**config.mk**
```make
export PLATFORM = ihp-sg13g2
export DESIGN_NAME = datapath_sequencer_flat
export DESIGN_NICKNAME = d
export VERILOG_FILES = /design/src/rtl/datapath_sequencer_pkg.sv /design/src/rtl/datapath_sequencer_if.sv /design/src/rtl/datapath_sequencer.sv /design/src/flat_wrapper.sv
export SDC_FILE = /design/constraint.sdc
export NUM_CORES = 1
export LEC_CHECK = 0
export BUFFER_PORTS_ARGS = -buffer_cell sg13g2_buf_2
export CORE_MARGIN = 24
export CORE_UTILIZATION = 35
export DETAILED_ROUTE_END_ITERATION = 12
export PLACE_DENSITY_LB_ADDON = 0.08
export SYNTH_ARGS = -nofsm -noshare
export SYNTH_HDL_FRONTEND = slang
export SYNTH_SLANG_ARGS = --single-unit
```
**constraint.sdc**
```tcl
create_clock -name clk -period 2.4 [get_ports clk]
set_input_delay 0.36 -clock clk [delete_from_list [all_inputs] [get_ports clk]]
set_output_delay 0.36 -clock clk [all_outputs]
set_load 0.05 [all_outputs]
```
**src/rtl/datapath_sequencer_pkg.sv**
```systemverilog
// Shared types and select encodings for the stepper ASIP sequencer.
// Imported by the sequencer interface and the sequencer itself.
package seq_pkg;

    typedef enum logic [2:0] {
        FETCH    = 3'd0,
        EXEC     = 3'd1,
        WAIT_P   = 3'd2,
        MV_CHECK = 3'd3,
        MV_STEP  = 3'd4,
        MV_WAIT  = 3'd5
    } state_t;

    localparam logic [1:0] OP1_PC    = 2'd0;
    localparam logic [1:0] OP1_SEL0  = 2'd1;
    localparam logic [1:0] OP1_R0    = 2'd2;
    localparam logic [1:0] OP1_POS   = 2'd3;

    localparam logic [1:0] OP2_SEL1  = 2'd0;
    localparam logic [1:0] OP2_IMM   = 2'd1;

    localparam logic [1:0] IMM_BR    = 2'd0;
    localparam logic [1:0] IMM_U3    = 2'd1;
    localparam logic [1:0] IMM_NIB   = 2'd2;
    localparam logic [1:0] IMM_ONE   = 2'd3;

    localparam logic [1:0] WADDR_F0  = 2'd0;
    localparam logic [1:0] WADDR_F1  = 2'd1;
    localparam logic [1:0] WADDR_POS = 2'd2;
    localparam logic [1:0] WADDR_R0  = 2'd3;

    localparam logic [1:0] POSITION_ADDR = 2'd2;
    localparam logic [1:0] R0_ADDR       = 2'd0;

    localparam int D_BR     = 11;
    localparam int D_BRZ    = 10;
    localparam int D_ADDI   = 9;
    localparam int D_SUBI   = 8;
    localparam int D_SR0    = 7;
    localparam int D_SRH0   = 6;
    localparam int D_CLR    = 5;
    localparam int D_MOV    = 4;
    localparam int D_MOVA   = 3;
    localparam int D_MOVR   = 2;
    localparam int D_MOVRHS = 1;
    localparam int D_PAUSE  = 0;

    localparam int T_POS  = 2;
    localparam int T_NEG  = 1;
    localparam int T_ZERO = 0;

endpackage

```
**src/rtl/datapath_sequencer_if.sv**
```systemverilog
// Control bundle between the sequencer and the ASIP datapath.
// master = sequencer side, slave = datapath side.
interface datapath_sequencer_if;
    logic [11:0] decoded;
    logic        register0_is_zero;
    logic [2:0]  temp_flags;
    logic        delay_done;

    logic        write_reg_file;
    logic        result_mux_select;
    logic [1:0]  op1_mux_select;
    logic [1:0]  op2_mux_select;
    logic        alu_add_sub;
    logic        alu_set_low;
    logic        alu_set_high;
    logic [1:0]  select_immediate;
    logic [1:0]  select_write_address;
    logic        commit_branch;
    logic        increment_pc;
    logic        load_temp;
    logic        increment_temp;
    logic        decrement_temp;
    logic        start_delay_counter;
    logic        enable_delay_counter;
    logic [2:0]  state_dbg;

    modport master (
        input  decoded, register0_is_zero, temp_flags, delay_done,
        output write_reg_file, result_mux_select,
        output op1_mux_select, op2_mux_select,
        output alu_add_sub, alu_set_low, alu_set_high,
        output select_immediate, select_write_address,
        output commit_branch, increment_pc,
        output load_temp, increment_temp, decrement_temp,
        output start_delay_counter, enable_delay_counter,
        output state_dbg
    );

    modport slave (
        output decoded, register0_is_zero, temp_flags, delay_done,
        input  write_reg_file, result_mux_select,
        input  op1_mux_select, op2_mux_select,
        input  alu_add_sub, alu_set_low, alu_set_high,
        input  select_immediate, select_write_address,
        input  commit_branch, increment_pc,
        input  load_temp, increment_temp, decrement_temp,
        input  start_delay_counter, enable_delay_counter,
        input  state_dbg
    );
endinterface

```
**src/rtl/datapath_sequencer.sv**
```systemverilog
// Control FSM for the stepper-motor ASIP datapath.
// Moore outputs plus decoded flags; PC is held during multi-cycle ops.
module datapath_sequencer
    import seq_pkg::*;
#(
    parameter int FETCH_WAIT       = 1,
    parameter int FULL_STEP_WRITES = 2
) (
    input  logic clk,
    input  logic reset_n,
    datapath_sequencer_if.master bus
);

    state_t     state_q, state_d;
    logic [1:0] wait_q;
    logic [1:0] step_q;
    logic       full_q;
    logic       last_write;

    assign last_write    = (step_q <= 2'd1);
    assign bus.state_dbg = state_q;

    // State register
    always_ff @(posedge clk or negedge reset_n) begin
        if (!reset_n) state_q <= FETCH;
        else          state_q <= state_d;
    end

    // Fetch wait counter: reloads whenever FETCH is left or entered
    always_ff @(posedge clk or negedge reset_n) begin
        if (!reset_n)
            wait_q <= 2'(FETCH_WAIT);
        else if (state_q == FETCH && wait_q > 2'd1)
            wait_q <= wait_q - 2'd1;
        else
            wait_q <= 2'(FETCH_WAIT);
    end

    // Step-write counter and movr/movrhs mode latched at EXEC
    always_ff @(posedge clk or negedge reset_n) begin
        if (!reset_n) begin
            step_q <= 2'd0;
            full_q <= 1'b0;
        end else begin
            if (state_q == EXEC)
                full_q <= bus.decoded[D_MOVR];
            if (state_q == MV_CHECK && !bus.temp_flags[T_ZERO])
                step_q <= full_q ? 2'(FULL_STEP_WRITES) : 2'd1;
            else if (state_q == MV_STEP)
                step_q <= step_q - 2'd1;
        end
    end

    // Next-state and control decode
    always_comb begin
        state_d                  = state_q;
        bus.write_reg_file       = 1'b0;
        bus.result_mux_select    = 1'b0;
        bus.op1_mux_select       = OP1_PC;
        bus.op2_mux_select       = OP2_SEL1;
        bus.alu_add_sub          = 1'b0;
        bus.alu_set_low          = 1'b0;
        bus.alu_set_high         = 1'b0;
        bus.select_immediate     = IMM_BR;
        bus.select_write_address = WADDR_F0;
        bus.commit_branch        = 1'b0;
        bus.increment_pc         = 1'b0;
        bus.load_temp            = 1'b0;
        bus.increment_temp       = 1'b0;
        bus.decrement_temp       = 1'b0;
        bus.start_delay_counter  = 1'b0;
        bus.enable_delay_counter = 1'b0;

        unique case (state_q)
            FETCH: begin
                if (wait_q <= 2'd1) state_d = EXEC;
            end
            EXEC: begin
                state_d = FETCH;
                if (!$onehot(bus.decoded)) begin
                    bus.increment_pc = 1'b1;
                end else begin
                    unique case (1'b1)
                        bus.decoded[D_ADDI], bus.decoded[D_SUBI]: begin
                            bus.op1_mux_select   = OP1_SEL0;
                            bus.op2_mux_select   = OP2_IMM;
                            bus.select_immediate = IMM_U3;
                            bus.alu_add_sub      = bus.decoded[D_SUBI];
                            bus.write_reg_file   = 1'b1;
                            bus.increment_pc     = 1'b1;
                        end
                        bus.decoded[D_SR0], bus.decoded[D_SRH0]: begin
                            bus.op1_mux_select       = OP1_R0;
                            bus.op2_mux_select       = OP2_IMM;
                            bus.select_immediate     = IMM_NIB;
                            bus.alu_set_low          = bus.decoded[D_SR0];
                            bus.alu_set_high         = bus.decoded[D_SRH0];
                            bus.select_write_address = WADDR_R0;
                            bus.write_reg_file       = 1'b1;
                            bus.increment_pc         = 1'b1;
                        end
                        bus.decoded[D_CLR]: begin
                            bus.result_mux_select = 1'b1;
                            bus.write_reg_file    = 1'b1;
                            bus.increment_pc      = 1'b1;
                        end
                        bus.decoded[D_MOV], bus.decoded[D_MOVA]: begin
                            bus.op2_mux_select = OP2_SEL1;
                            bus.alu_set_low    = 1'b1;
                            bus.alu_set_high   = 1'b1;
                            if (bus.decoded[D_MOVA])
                                bus.select_write_address = WADDR_POS;
                            bus.write_reg_file = 1'b1;
                            bus.increment_pc   = 1'b1;
                        end
                        bus.decoded[D_BR], bus.decoded[D_BRZ]: begin
                            if (bus.decoded[D_BR] || bus.register0_is_zero) begin
                                bus.op1_mux_select   = OP1_PC;
                                bus.op2_mux_select   = OP2_IMM;
                                bus.select_immediate = IMM_BR;
                                bus.commit_branch    = 1'b1;
                            end else begin
                                bus.increment_pc = 1'b1;
                            end
                        end
                        bus.decoded[D_PAUSE]: begin
                            bus.start_delay_counter = 1'b1;
                            state_d = WAIT_P;
                        end
                        bus.decoded[D_MOVR], bus.decoded[D_MOVRHS]: begin
                            bus.load_temp = 1'b1;
                            state_d = MV_CHECK;
                        end
                        default: bus.increment_pc = 1'b1;
                    endcase
                end
            end
            WAIT_P: begin
                bus.enable_delay_counter = 1'b1;
                if (bus.delay_done) begin
                    bus.increment_pc = 1'b1;
                    state_d = FETCH;
                end
            end
            MV_CHECK: begin
                if (bus.temp_flags[T_ZERO]) begin
                    bus.increment_pc = 1'b1;
                    state_d = FETCH;
                end else begin
                    state_d = MV_STEP;
                end
            end
            MV_STEP: begin
                bus.op1_mux_select       = OP1_POS;
                bus.op2_mux_select       = OP2_IMM;
                bus.select_immediate     = IMM_ONE;
                bus.alu_add_sub          = bus.temp_flags[T_NEG];
                bus.select_write_address = WADDR_POS;
                bus.write_reg_file       = 1'b1;
                if (last_write) begin
                    bus.decrement_temp      = bus.temp_flags[T_POS];
                    bus.increment_temp      = bus.temp_flags[T_NEG]
                                              && !bus.temp_flags[T_POS];
                    bus.start_delay_counter = 1'b1;
                    state_d = MV_WAIT;
                end
            end
            MV_WAIT: begin
                bus.enable_delay_counter = 1'b1;
                if (bus.delay_done) state_d = MV_CHECK;
            end
            default: state_d = FETCH;
        endcase
    end

endmodule

```
**src/flat_wrapper.sv**
```systemverilog
// flat-port wrapper written by rule: the top's interface ports become plain ports
module datapath_sequencer_flat import seq_pkg::*;
#(
    parameter int FETCH_WAIT       = 1,
    parameter int FULL_STEP_WRITES = 2
)
  (clk, reset_n, bus_decoded, bus_register0_is_zero, bus_temp_flags, bus_delay_done, bus_write_reg_file, bus_result_mux_select, bus_op1_mux_select, bus_op2_mux_select, bus_alu_add_sub, bus_alu_set_low, bus_alu_set_high, bus_select_immediate, bus_select_write_address, bus_commit_branch, bus_increment_pc, bus_load_temp, bus_increment_temp, bus_decrement_temp, bus_start_delay_counter, bus_enable_delay_counter, bus_state_dbg);
  datapath_sequencer_if bus_i ();
  input  logic clk;
  input  logic reset_n;
  input wire logic [$bits(bus_i.decoded)-1:0] bus_decoded;
  input wire logic [$bits(bus_i.register0_is_zero)-1:0] bus_register0_is_zero;
  input wire logic [$bits(bus_i.temp_flags)-1:0] bus_temp_flags;
  input wire logic [$bits(bus_i.delay_done)-1:0] bus_delay_done;
  output wire logic [$bits(bus_i.write_reg_file)-1:0] bus_write_reg_file;
  output wire logic [$bits(bus_i.result_mux_select)-1:0] bus_result_mux_select;
  output wire logic [$bits(bus_i.op1_mux_select)-1:0] bus_op1_mux_select;
  output wire logic [$bits(bus_i.op2_mux_select)-1:0] bus_op2_mux_select;
  output wire logic [$bits(bus_i.alu_add_sub)-1:0] bus_alu_add_sub;
  output wire logic [$bits(bus_i.alu_set_low)-1:0] bus_alu_set_low;
  output wire logic [$bits(bus_i.alu_set_high)-1:0] bus_alu_set_high;
  output wire logic [$bits(bus_i.select_immediate)-1:0] bus_select_immediate;
  output wire logic [$bits(bus_i.select_write_address)-1:0] bus_select_write_address;
  output wire logic [$bits(bus_i.commit_branch)-1:0] bus_commit_branch;
  output wire logic [$bits(bus_i.increment_pc)-1:0] bus_increment_pc;
  output wire logic [$bits(bus_i.load_temp)-1:0] bus_load_temp;
  output wire logic [$bits(bus_i.increment_temp)-1:0] bus_increment_temp;
  output wire logic [$bits(bus_i.decrement_temp)-1:0] bus_decrement_temp;
  output wire logic [$bits(bus_i.start_delay_counter)-1:0] bus_start_delay_counter;
  output wire logic [$bits(bus_i.enable_delay_counter)-1:0] bus_enable_delay_counter;
  output wire logic [$bits(bus_i.state_dbg)-1:0] bus_state_dbg;
  assign bus_i.decoded = bus_decoded;
  assign bus_i.register0_is_zero = bus_register0_is_zero;
  assign bus_i.temp_flags = bus_temp_flags;
  assign bus_i.delay_done = bus_delay_done;
  assign bus_write_reg_file = bus_i.write_reg_file;
  assign bus_result_mux_select = bus_i.result_mux_select;
  assign bus_op1_mux_select = bus_i.op1_mux_select;
  assign bus_op2_mux_select = bus_i.op2_mux_select;
  assign bus_alu_add_sub = bus_i.alu_add_sub;
  assign bus_alu_set_low = bus_i.alu_set_low;
  assign bus_alu_set_high = bus_i.alu_set_high;
  assign bus_select_immediate = bus_i.select_immediate;
  assign bus_select_write_address = bus_i.select_write_address;
  assign bus_commit_branch = bus_i.commit_branch;
  assign bus_increment_pc = bus_i.increment_pc;
  assign bus_load_temp = bus_i.load_temp;
  assign bus_increment_temp = bus_i.increment_temp;
  assign bus_decrement_temp = bus_i.decrement_temp;
  assign bus_start_delay_counter = bus_i.start_delay_counter;
  assign bus_enable_delay_counter = bus_i.enable_delay_counter;
  assign bus_state_dbg = bus_i.state_dbg;
  datapath_sequencer #(.FETCH_WAIT(FETCH_WAIT), .FULL_STEP_WRITES(FULL_STEP_WRITES)) u_core (.clk(clk), .reset_n(reset_n), .bus(bus_i));
endmodule
```
## Word-level counts from Yosys, hierarchy flattened

Cells that the tools add are included.

- $add $sub $neg: 13
- $lt $le $gt $ge: 3
- Equal/unequal tests: 10
- Muxes and demuxes: 60
- Reductions and logical operators: 18

Operators with widths:

| cell | count |
|---|---|
| 2-to-1 mux 1 bit | 31 |
| one-hot mux 2 bit (2 select lines) | 7 |
| adder 4 bit | 5 |
| 2-to-1 mux 3 bit | 6 |
| one-hot mux 3 bit (6 select lines) | 1 |
| 2-to-1 mux 2 bit | 8 |
| adder 1 x 1 -> 2 bit | 6 |
| one-hot mux 1 bit (2 select lines) | 6 |
| OR reduction 2 bit | 6 |
| OR reduction 7 bit | 1 |
| equality test 3 x 2 -> 1 bit, second input constant | 2 |
| equality test 3 bit, second input constant | 2 |
| != test 2 bit, second input constant | 3 |
| equality test 4 x 1 -> 1 bit, second input constant | 1 |
| less-or-equal comparator 2 x 1 -> 1 bit, second input constant | 2 |
| AND reduction 4 bit | 1 |
| OR reduction 4 bit | 1 |
| subtractor 2 x 1 -> 2 bit, second input constant | 2 |
| equality test 3 x 1 -> 1 bit, second input constant | 1 |
| logical AND 1 bit | 3 |
| logical NOT 3 bit | 1 |
| one-hot mux 1 bit (3 select lines) | 1 |
| OR reduction 3 bit | 1 |
| greater-than comparator 2 x 1 -> 1 bit, second input constant | 1 |
| other kinds (4) | 5 |

- Flip-flop bits (word level): 8
- Bits of input ports: 19
- Output and inout port bits: 23
- Logic and storage cells: 108

## Depth between registers and ports, before layout

Gate-level depths: netlist of run 1.

- Depth after elaboration: 7
- Mapped depth: 6

## Worst setup path before layout of run 1

Ideal clock, no wire load.

- Path type: in2out
- From: input port bus_decoded[10]
- To: output port bus_select_immediate[1]
- Arrival: 2.059 ns
- Required time: 2.040 ns
- Slack: -0.019 ns
- Stages: 6
- Buffers on the path: 1
- Path through: xor2_1 -> or4_2 -> mux2_2 -> a221oi_1 -> nand2b_1 -> buf_1

- Cells in the longest elaborated chain, start to end: 6

Ends and longest elaborated chain:

| element | RTL line | text |
|---|---|---|
| start, declared | flat_wrapper.sv:11 | `input wire logic [$bits(bus_i.decoded)-1:0] bus_decoded;` |
| adder 1 x 1 -> 2 bit (not written as such) | datapath_sequencer.sv:80 | `if (!$onehot(bus.decoded)) begin` |
| adder 4 bit (not written as such) (2 in series) | datapath_sequencer.sv:80 |  |
| equality test 4 x 1 -> 1 bit | datapath_sequencer.sv:80 |  |
| 2-to-1 mux 2 bit | - |  |
| one-hot mux 2 bit (2 select lines) | - |  |
| end, declared | flat_wrapper.sv:22 | `output wire logic [$bits(bus_i.select_immediate)-1:0] bus_select_immediate;` |

Every way passes these cells.

## Worst setup path in the final report of run 1

- From: input port bus_decoded[3]
- To: output port bus_op1_mux_select[0]

- Cells in the longest elaborated chain, start to end: 7

Ends and longest elaborated chain:

| element | RTL line | text |
|---|---|---|
| adder 1 x 1 -> 2 bit (not written as such) | datapath_sequencer.sv:80 |  |
| adder 4 bit (not written as such) (3 in series) | datapath_sequencer.sv:80 |  |
| equality test 4 x 1 -> 1 bit | datapath_sequencer.sv:80 |  |
| 2-to-1 mux 2 bit | datapath_sequencer.sv:80 |  |
| one-hot mux 2 bit (2 select lines) | datapath_sequencer.sv:74 | `unique case (state_q)` |
| end, declared | flat_wrapper.sv:17 | `output wire logic [$bits(bus_i.op1_mux_select)-1:0] bus_op1_mux_select;` |

Every way passes these cells.

==> results.toml, run 1 <==
[floorplanning]
start_util = 0.382
taps = 0
fp.dieW_um = 114
io_pins = 42
fp.dieH_um = 114
rows = 16
die_area_um2 = 13000
core_area_um2 = 3980

[final_layout]
drive_gt1_frac = 0.309
synthToLayoutAreaGrowth_pct = 25.2
n_antenna_cell = 0
final_nets = 183

[placement]
dp_slack_ns = 0.504
place_congestion = 0.531
io_buffers = 40
dp_hpwl_mm = 3.58

[worst_setup_path]
path_buf_inv = 2
critPathMaxFanout = 6
worst_setup_path_start_kind = "input port"
endpoint_kind = "primary output"
path_cells = "buf_2 > xor2_1 > xor2_1 > mux2_2 > a21o_2 > o21ai_1 > buf_2"
required_ns = 2.04
path_delay_family = "XOR/XNOR gates"
critPathKind = "input port to primary output"
crit_slowest_cell = "mux2_2"
arrival_ns = 1.54
cp_slowest_stage_delay_ns = 0.24

[clock_tree]
clk_pin_slew_worst_paths_ns = 0.04
clockRootBuffer = "buf_2"
cts_buffers = 3
worstSkewPairLatency_ns = 0.15
cts_hold_buf = 0
h-tree-depth = 1
cts_tree = "done"
clock-sinks = 8
clk_path_buf_depth = 2
postCtsResizedCells = 0
cts_setup_buffers = 0

[routing]
antenna_left = 0
wl_metal2_mm = 1.96
firstDrtPassIters = 4
drc = 0
first_iter_violations = 45
wl_metal4_um = 39
vias = 949
dr_wl_metal3_mm = 2.13
post_drt_wl_per_cell_um = 25.5
vias_per_cell = 5.86
routed_wl_mm = 4.13

[logic_synthesis]
synth_area_per_cell_um2 = 12.7
synth_top_cell_area_share = 0.258
syn_area_um2 = 1520
synth.net_count = 139
synthTopCellsByArea = "dfrbpq_1 26%, nor2_1 6.7%, xor2_1 6.7%, o21ai_1 5.4%, mux2_1 4.8%"
syn_inst = 120
synth_area_leader_cell = "dfrbpq_1"
synth-seq-cells = 8
yosysWarnings = 1
ys_types = 30
synthFlopType = "dfrbpq_1"
yosysSeqAreaShare = 0.258

[status]
status = "complete, no violations"

[global_route]
antenna_found_initial = 0
grt_start_max_net_pins = 9
grt-ovfl-total = 0
grt_use_total = 0.0456
grt_pass1_vias = 1066
grt_pass1_wl_mm = 6.44

[timing]
hold_viol_final = 0
relSlewSlack = 0.858
grt_setup_unrepaired = "false"
setup_viol = 0
worst_slew_pin_slew_ns = 0.355
slew_violations = 0
fin_setup_tns_ns = 0
fmax_mhz = 525
skew_ns = 0.00375
postLayoutSetupSlackWorst_ns = 0.495
fin_crit_ns = 1.90
period_share = 0.794
drv_fanout = 0

[flow_run]
max_cap_viol_count = 0

[power_and_ir_drop]
vdd.ir_drop.worst_uv = 2490
cellLeakagePower_nw = 136
finalPower_w = 0.000544
cellPowerDensity_nw_per_um2 = 286

[worst_hold_path]
hp-class = "register to register"
-- cell usage in the layout, fill, tap and decap left out, types with 2 or more instances in the layout --
master     n
xor2_1     7
nor3_1     6
and3_1     2
nor2b_1    2
nand3_1    3
nor2_1    14
dfrbpq_1   8
mux2_2     2
nand2b_1   6
buf_2     43
a21oi_1    5
nor4_1     3
mux2_1     4
or4_2      2
a21o_1     3
nand4_1    4
nand2_1    8
inv_1      7
buf_1      3
o21ai_1    9
and2_1     6
a22oi_1    6
-- final timing paths --
| kind | from | end | slack (ns) | depth (start not counted) |
|---|---|---|---|---|
| worst max-delay path | bus_decoded[3] | bus_op1_mux_select[0] | 0.50 | 7 |
| worst min-delay path | u_core.wait_q[0]$_DFF_PN1_ | u_core.wait_q[1]$_DFF_PN0_ | 0.25 | 1 |
| worst max register to register | u_core.bus.state_dbg[0]$_DFFE_PN0P_ | u_core.step_q[0]$_DFFE_PN0P_ | 1.25 | 7 |
| worst min register to register | u_core.wait_q[0]$_DFF_PN1_ | u_core.wait_q[1]$_DFF_PN0_ | 0.25 | 1 |
| max in group asynchronous | reset_n | u_core.wait_q[0]$_DFF_PN1_ | 1.91 | 1 |
| min in group asynchronous | reset_n | u_core.full_q$_DFFE_PN0P_ | 0.46 | 1 |
-- cells in the mapped netlist (all sizes together) (4+ instances only) --
library cell and number:
nand2 8, mux2 6, dfrbpq 8, and2 6
a22oi 6, inv 7, nor3 6, nand2b 6
buf 4, a21o 4, xor2 7, a21oi 5
o21ai 9, nor2 14, nand4 4
-- kinds of logic after synthesis --
group | count (synthesis) | synth area share
compound gates | 25 | 0.171
xor+xnor | 8 | 0.0765
buf+inv | 11 | 0.0442
flops | 8 | 0.258
mux | 6 | 0.0741
other cells | 1 | 0.00478
simple gates | 61 | 0.372
-- layout make-up --
class / count / area [um2]
inverter: 7 / 38.1
multi-input combinational: 100 / 1050
clock buffer: 3 / 27.2
fill: 262 / 2080
sequential: 8 / 392
timing repair buffer: 43 / 385
tie: 1 / 7.26
-- report_power, final --
part	total, W	switching (W)	internal, W
clock	0.0000516	0.0000269	0.0000247
combinational	0.000248	0.000156	0.0000929
sequential	0.000244	0.0000161	0.000228
total	0.000544	0.000198	0.000346
-- stage by stage --
step	instance area (um2)	instances	hold slack, ns	util
4_1_cts	1900	162	0.256	0.478
5_1_grt	1900	162	0.271	0.478
2_1_floorplan	1520	120	0.228	-
3_5_place_dp	1870	159	0.242	0.471
3_3_place_gp	1870	159	0.239	0.471
6_report	1900	162	0.252	0.478
-- worst reg2reg max path, stage by stage, from the launching register on --
cell      delay, ns
dfrbpq_1       0.18
buf_1          0.14
nor2_1         0.11
nand2_1        0.17
buf_1          0.16
nor2_1         0.10
nor3_1         0.07
a21oi_1        0.09
-- per-layer routing --
layer,vias up,GRT usage,part of all wire
Metal5,-,0,0
Metal4,0,0,0.0095
Metal3,4,0.0851,0.52
Metal2,433,0.0984,0.47
Metal1,512,-,-
-- state kept, by name, summed over array words and instances (netlist names) --
name,cells
u_core.wait_q,2
u_core.step_q,2
u_core.bus.state_dbg,3
u_core.full_q,1
Note: power is estimated with default switching activity, not from simulation.
==> run 2, diff against run 1 <==
--- a/config.mk
+++ b/config.mk
@@ -5,6 +5,7 @@
 export SDC_FILE = /design/constraint.sdc
 export NUM_CORES = 1
 export LEC_CHECK = 0
+export ABC_AREA = 1
 export BUFFER_PORTS_ARGS = -buffer_cell sg13g2_buf_2
 export CORE_MARGIN = 24
 export CORE_UTILIZATION = 35
==> constraint.sdc (replaced) <==
create_clock -name clk -period 1.87 [get_ports clk]
set_input_delay 0.2805 -clock clk [delete_from_list [all_inputs] [get_ports clk]]
set_output_delay 0.2805 -clock clk [all_outputs]
set_load 0.05 [all_outputs]
==> run 2 against run 1 <==
Net effect:
- via count decreased by 1.2%
- critical path type unchanged
- sequential share of layout area increased by 0.57 points
- design area decreased by 2.7%
- sequential power increased by 42%
- flip-flop and latch count unchanged
- synthesized area decreased by 2.0%
- global-route usage decreased by 0.30 points
- clock skew decreased by 0.0033 ns
- non-clock buffer count decreased by 2
- die area decreased by 1.2%
==> results.toml, run 2 <==
[timing]
fin_crit_ns = 1.68
hold_viol_final = 0
period_share = 0.897
setup_viol = 0
worst_slew_pin_slew_ns = 0.342
relSlewSlack = 0.864
fin_setup_tns_ns = 0
slew_violations = 0
grt_setup_unrepaired = "false"
skew_ns = 0.000431
drv_fanout = 0
fmax_mhz = 596

[logic_synthesis]
syn_inst = 137
synthTopCellsByArea = "dfrbpq_1 26%, nand2_1 12%, inv_1 8.4%, a21oi_1 6.1%, o21ai_1 6.1%"
synth_comb_area_leader = "simple AND/OR/NAND/NOR gates"
synth_xor_area_frac = 0.0585
synth.net_count = 156
synth_area_leader_cell = "dfrbpq_1"
synth_area_per_cell_um2 = 10.9
synth_compound_area_frac = 0.139
synthMuxAreaShare = 0
synthFlopType = "dfrbpq_1"
yosys.area_share.simple = 0.421
syn_area_um2 = 1490
yosysMostFrequentCell = "nand2_1"
synth_top_cell_area_share = 0.263
synth_common_cells = "24 x nand2_1, 23 x inv_1, 12 x nor2_1"
synth-seq-cells = 8
yosysSeqAreaShare = 0.263
yosysWarnings = 1
ys_types = 23

[worst_hold_path]
holdPathStages = 1
hold_end = "u_core.wait_q[0]$_DFF_PN1_"
hp-class = "register to register"
holdCritStartpoint = "u_core.wait_q[0]$_DFF_PN1_"

[worst_setup_path]
required_ns = 1.59
worst-r2r-cell-count = 7
cp-startpoint = "bus_decoded[10]"
r2r_end = "u_core.bus.state_dbg[0]$_DFFE_PN0P_"
arrival_ns = 1.40
worst_setup_path_start_kind = "input port"
rrSetupSlack_ns = 0.70
r2r_start = "u_core.bus.state_dbg[2]$_DFFE_PN0P_"
critPathKind = "input port to primary output"
critPathMaxFanout = 6
endpoint_kind = "primary output"

[clock_tree]
h-tree-depth = 1
clk_pin_slew_worst_paths_ns = 0.05
cts_tree = "done"
cts_buffers = 3
clock-sinks = 8
cts_setup_buffers = 0
cts_hold_buf = 0
worstSkewPairLatency_ns = 0.15
postCtsResizedCells = 0
clk_path_buf_depth = 2
clockRootBuffer = "buf_2"

[floorplanning]
fp.dieH_um = 113
rows = 16
fp.dieW_um = 113
taps = 0
start_util = 0.380
die_area_um2 = 12800
io_pins = 42
core_area_um2 = 3920

[final_layout]
multi_input_area_um2 = 920
final_common_cell = "buf_2"
final_nets = 198
regArea_um2 = 392
n_antenna_cell = 0
fin_cells = 177
layout_common_cells = "44 x buf_2, 24 x nand2_1, 23 x inv_1, 12 x nor2_1"
largest_reg_flops = 3
fill_cells = 263
synthToLayoutAreaGrowth_pct = 24.4
drive_gt1_frac = 0.333

[global_route]
grt_use_total = 0.0426
antenna_found_initial = 0
grt_pass1_wl_mm = 5.95
grt_pass1_vias = 1022
grt-ovfl-total = 0
grt_start_max_net_pins = 9

[routing]
firstDrtPassIters = 4
routed_wl_mm = 3.87
drc = 0
vias_per_cell = 5.30
antenna_left = 0
vias = 938
post_drt_wl_per_cell_um = 21.9
first_iter_violations = 42

[power_and_ir_drop]
cellLeakagePower_nw = 137
vdd.ir_drop.worst_uv = 2900
cellPowerDensity_nw_per_um2 = 467

[placement]
place_congestion = 0.551
dp_cells = 174
dp_hpwl_mm = 3.39
io_buffers = 40

[status]
status = "complete, no violations"

[flow_run]
max_cap_viol_count = 0
[run 2: changes by cell type after synthesis, sizes merged, moves of 3 or more]
cell / delta
and2: -5
a22oi: -6
mux2: -6
nor2b: +5
nor3: -3
nor4: -3
nand2b: -3
xor2: -4
inv: +17
nand3: +4
nand2: +24
a21oi: +5
[run 2: worst max path at each step]
stage | to
finish | bus_select_immediate[0]
global placement | bus_select_write_address[1]
CTS | bus_select_immediate[0]
detailed placement | bus_select_immediate[0]
floorplan | bus_select_immediate[1]
global route | bus_select_immediate[0]
[run 2: routing by layer]
layer,wire length [um],global-route usage,up-vias,share of wire
Metal1,-,-,510,-
Metal3,2090,0.0825,8,0.54
Metal4,11,0,0,0.0028
Metal2,1770,0.0876,420,0.46
Metal5,0,0,-,0
[run 2: layout make-up]
class | count | share of cell area
multi-input combinational | 100 | 0.497
sequential | 8 | 0.212
timing repair buffer | 41 | 0.201
inverter | 24 | 0.0716
clock buffer | 3 | 0.0147
tie | 1 | 0.00392
[run 2: kinds of logic (layout without fill, tap and decap cells)]
kind of cell,after synthesis,in the layout
xor+xnor,6,6
other cells,1,1
buf+inv,28,68
simple gates,72,72
compound gates,22,22
flops,8,8
[run 2: metrics by stage]
step / setup WS [ns] / utilization / area [um2] / total power, W / hold slack (ns)
after floorplan: 0.0187 / - / 1490 / 0.000671 / 0.224
final: 0.193 / 0.472 / 1850 / 0.000865 / 0.247
after CTS: 0.151 / 0.472 / 1850 / 0.000873 / 0.250
after global routing: 0.0154 / 0.472 / 1850 / 0.000927 / 0.266
after detailed placement: 0.155 / 0.465 / 1820 / 0.000804 / 0.236
after global placement: 0.219 / 0.465 / 1820 / 0.000801 / 0.233
[run 2: power breakdown]
group          internal (W)  switching, W
Clock             0.0000317     0.0000359
Combinational      0.000138      0.000312
Sequential         0.000315     0.0000314
[run 2: worst max-delay path, stage by stage]
cell,delay (ns)
buf_2,0.07
xnor2_1,0.13
nor2_1,0.08
nor2_2,0.06
nand2_2,0.06
nor2_2,0.09
nand3_1,0.16
buf_2,0.14
nor2b_1,0.07
nor2b_1,0.05
inv_1,0.04
buf_2,0.15
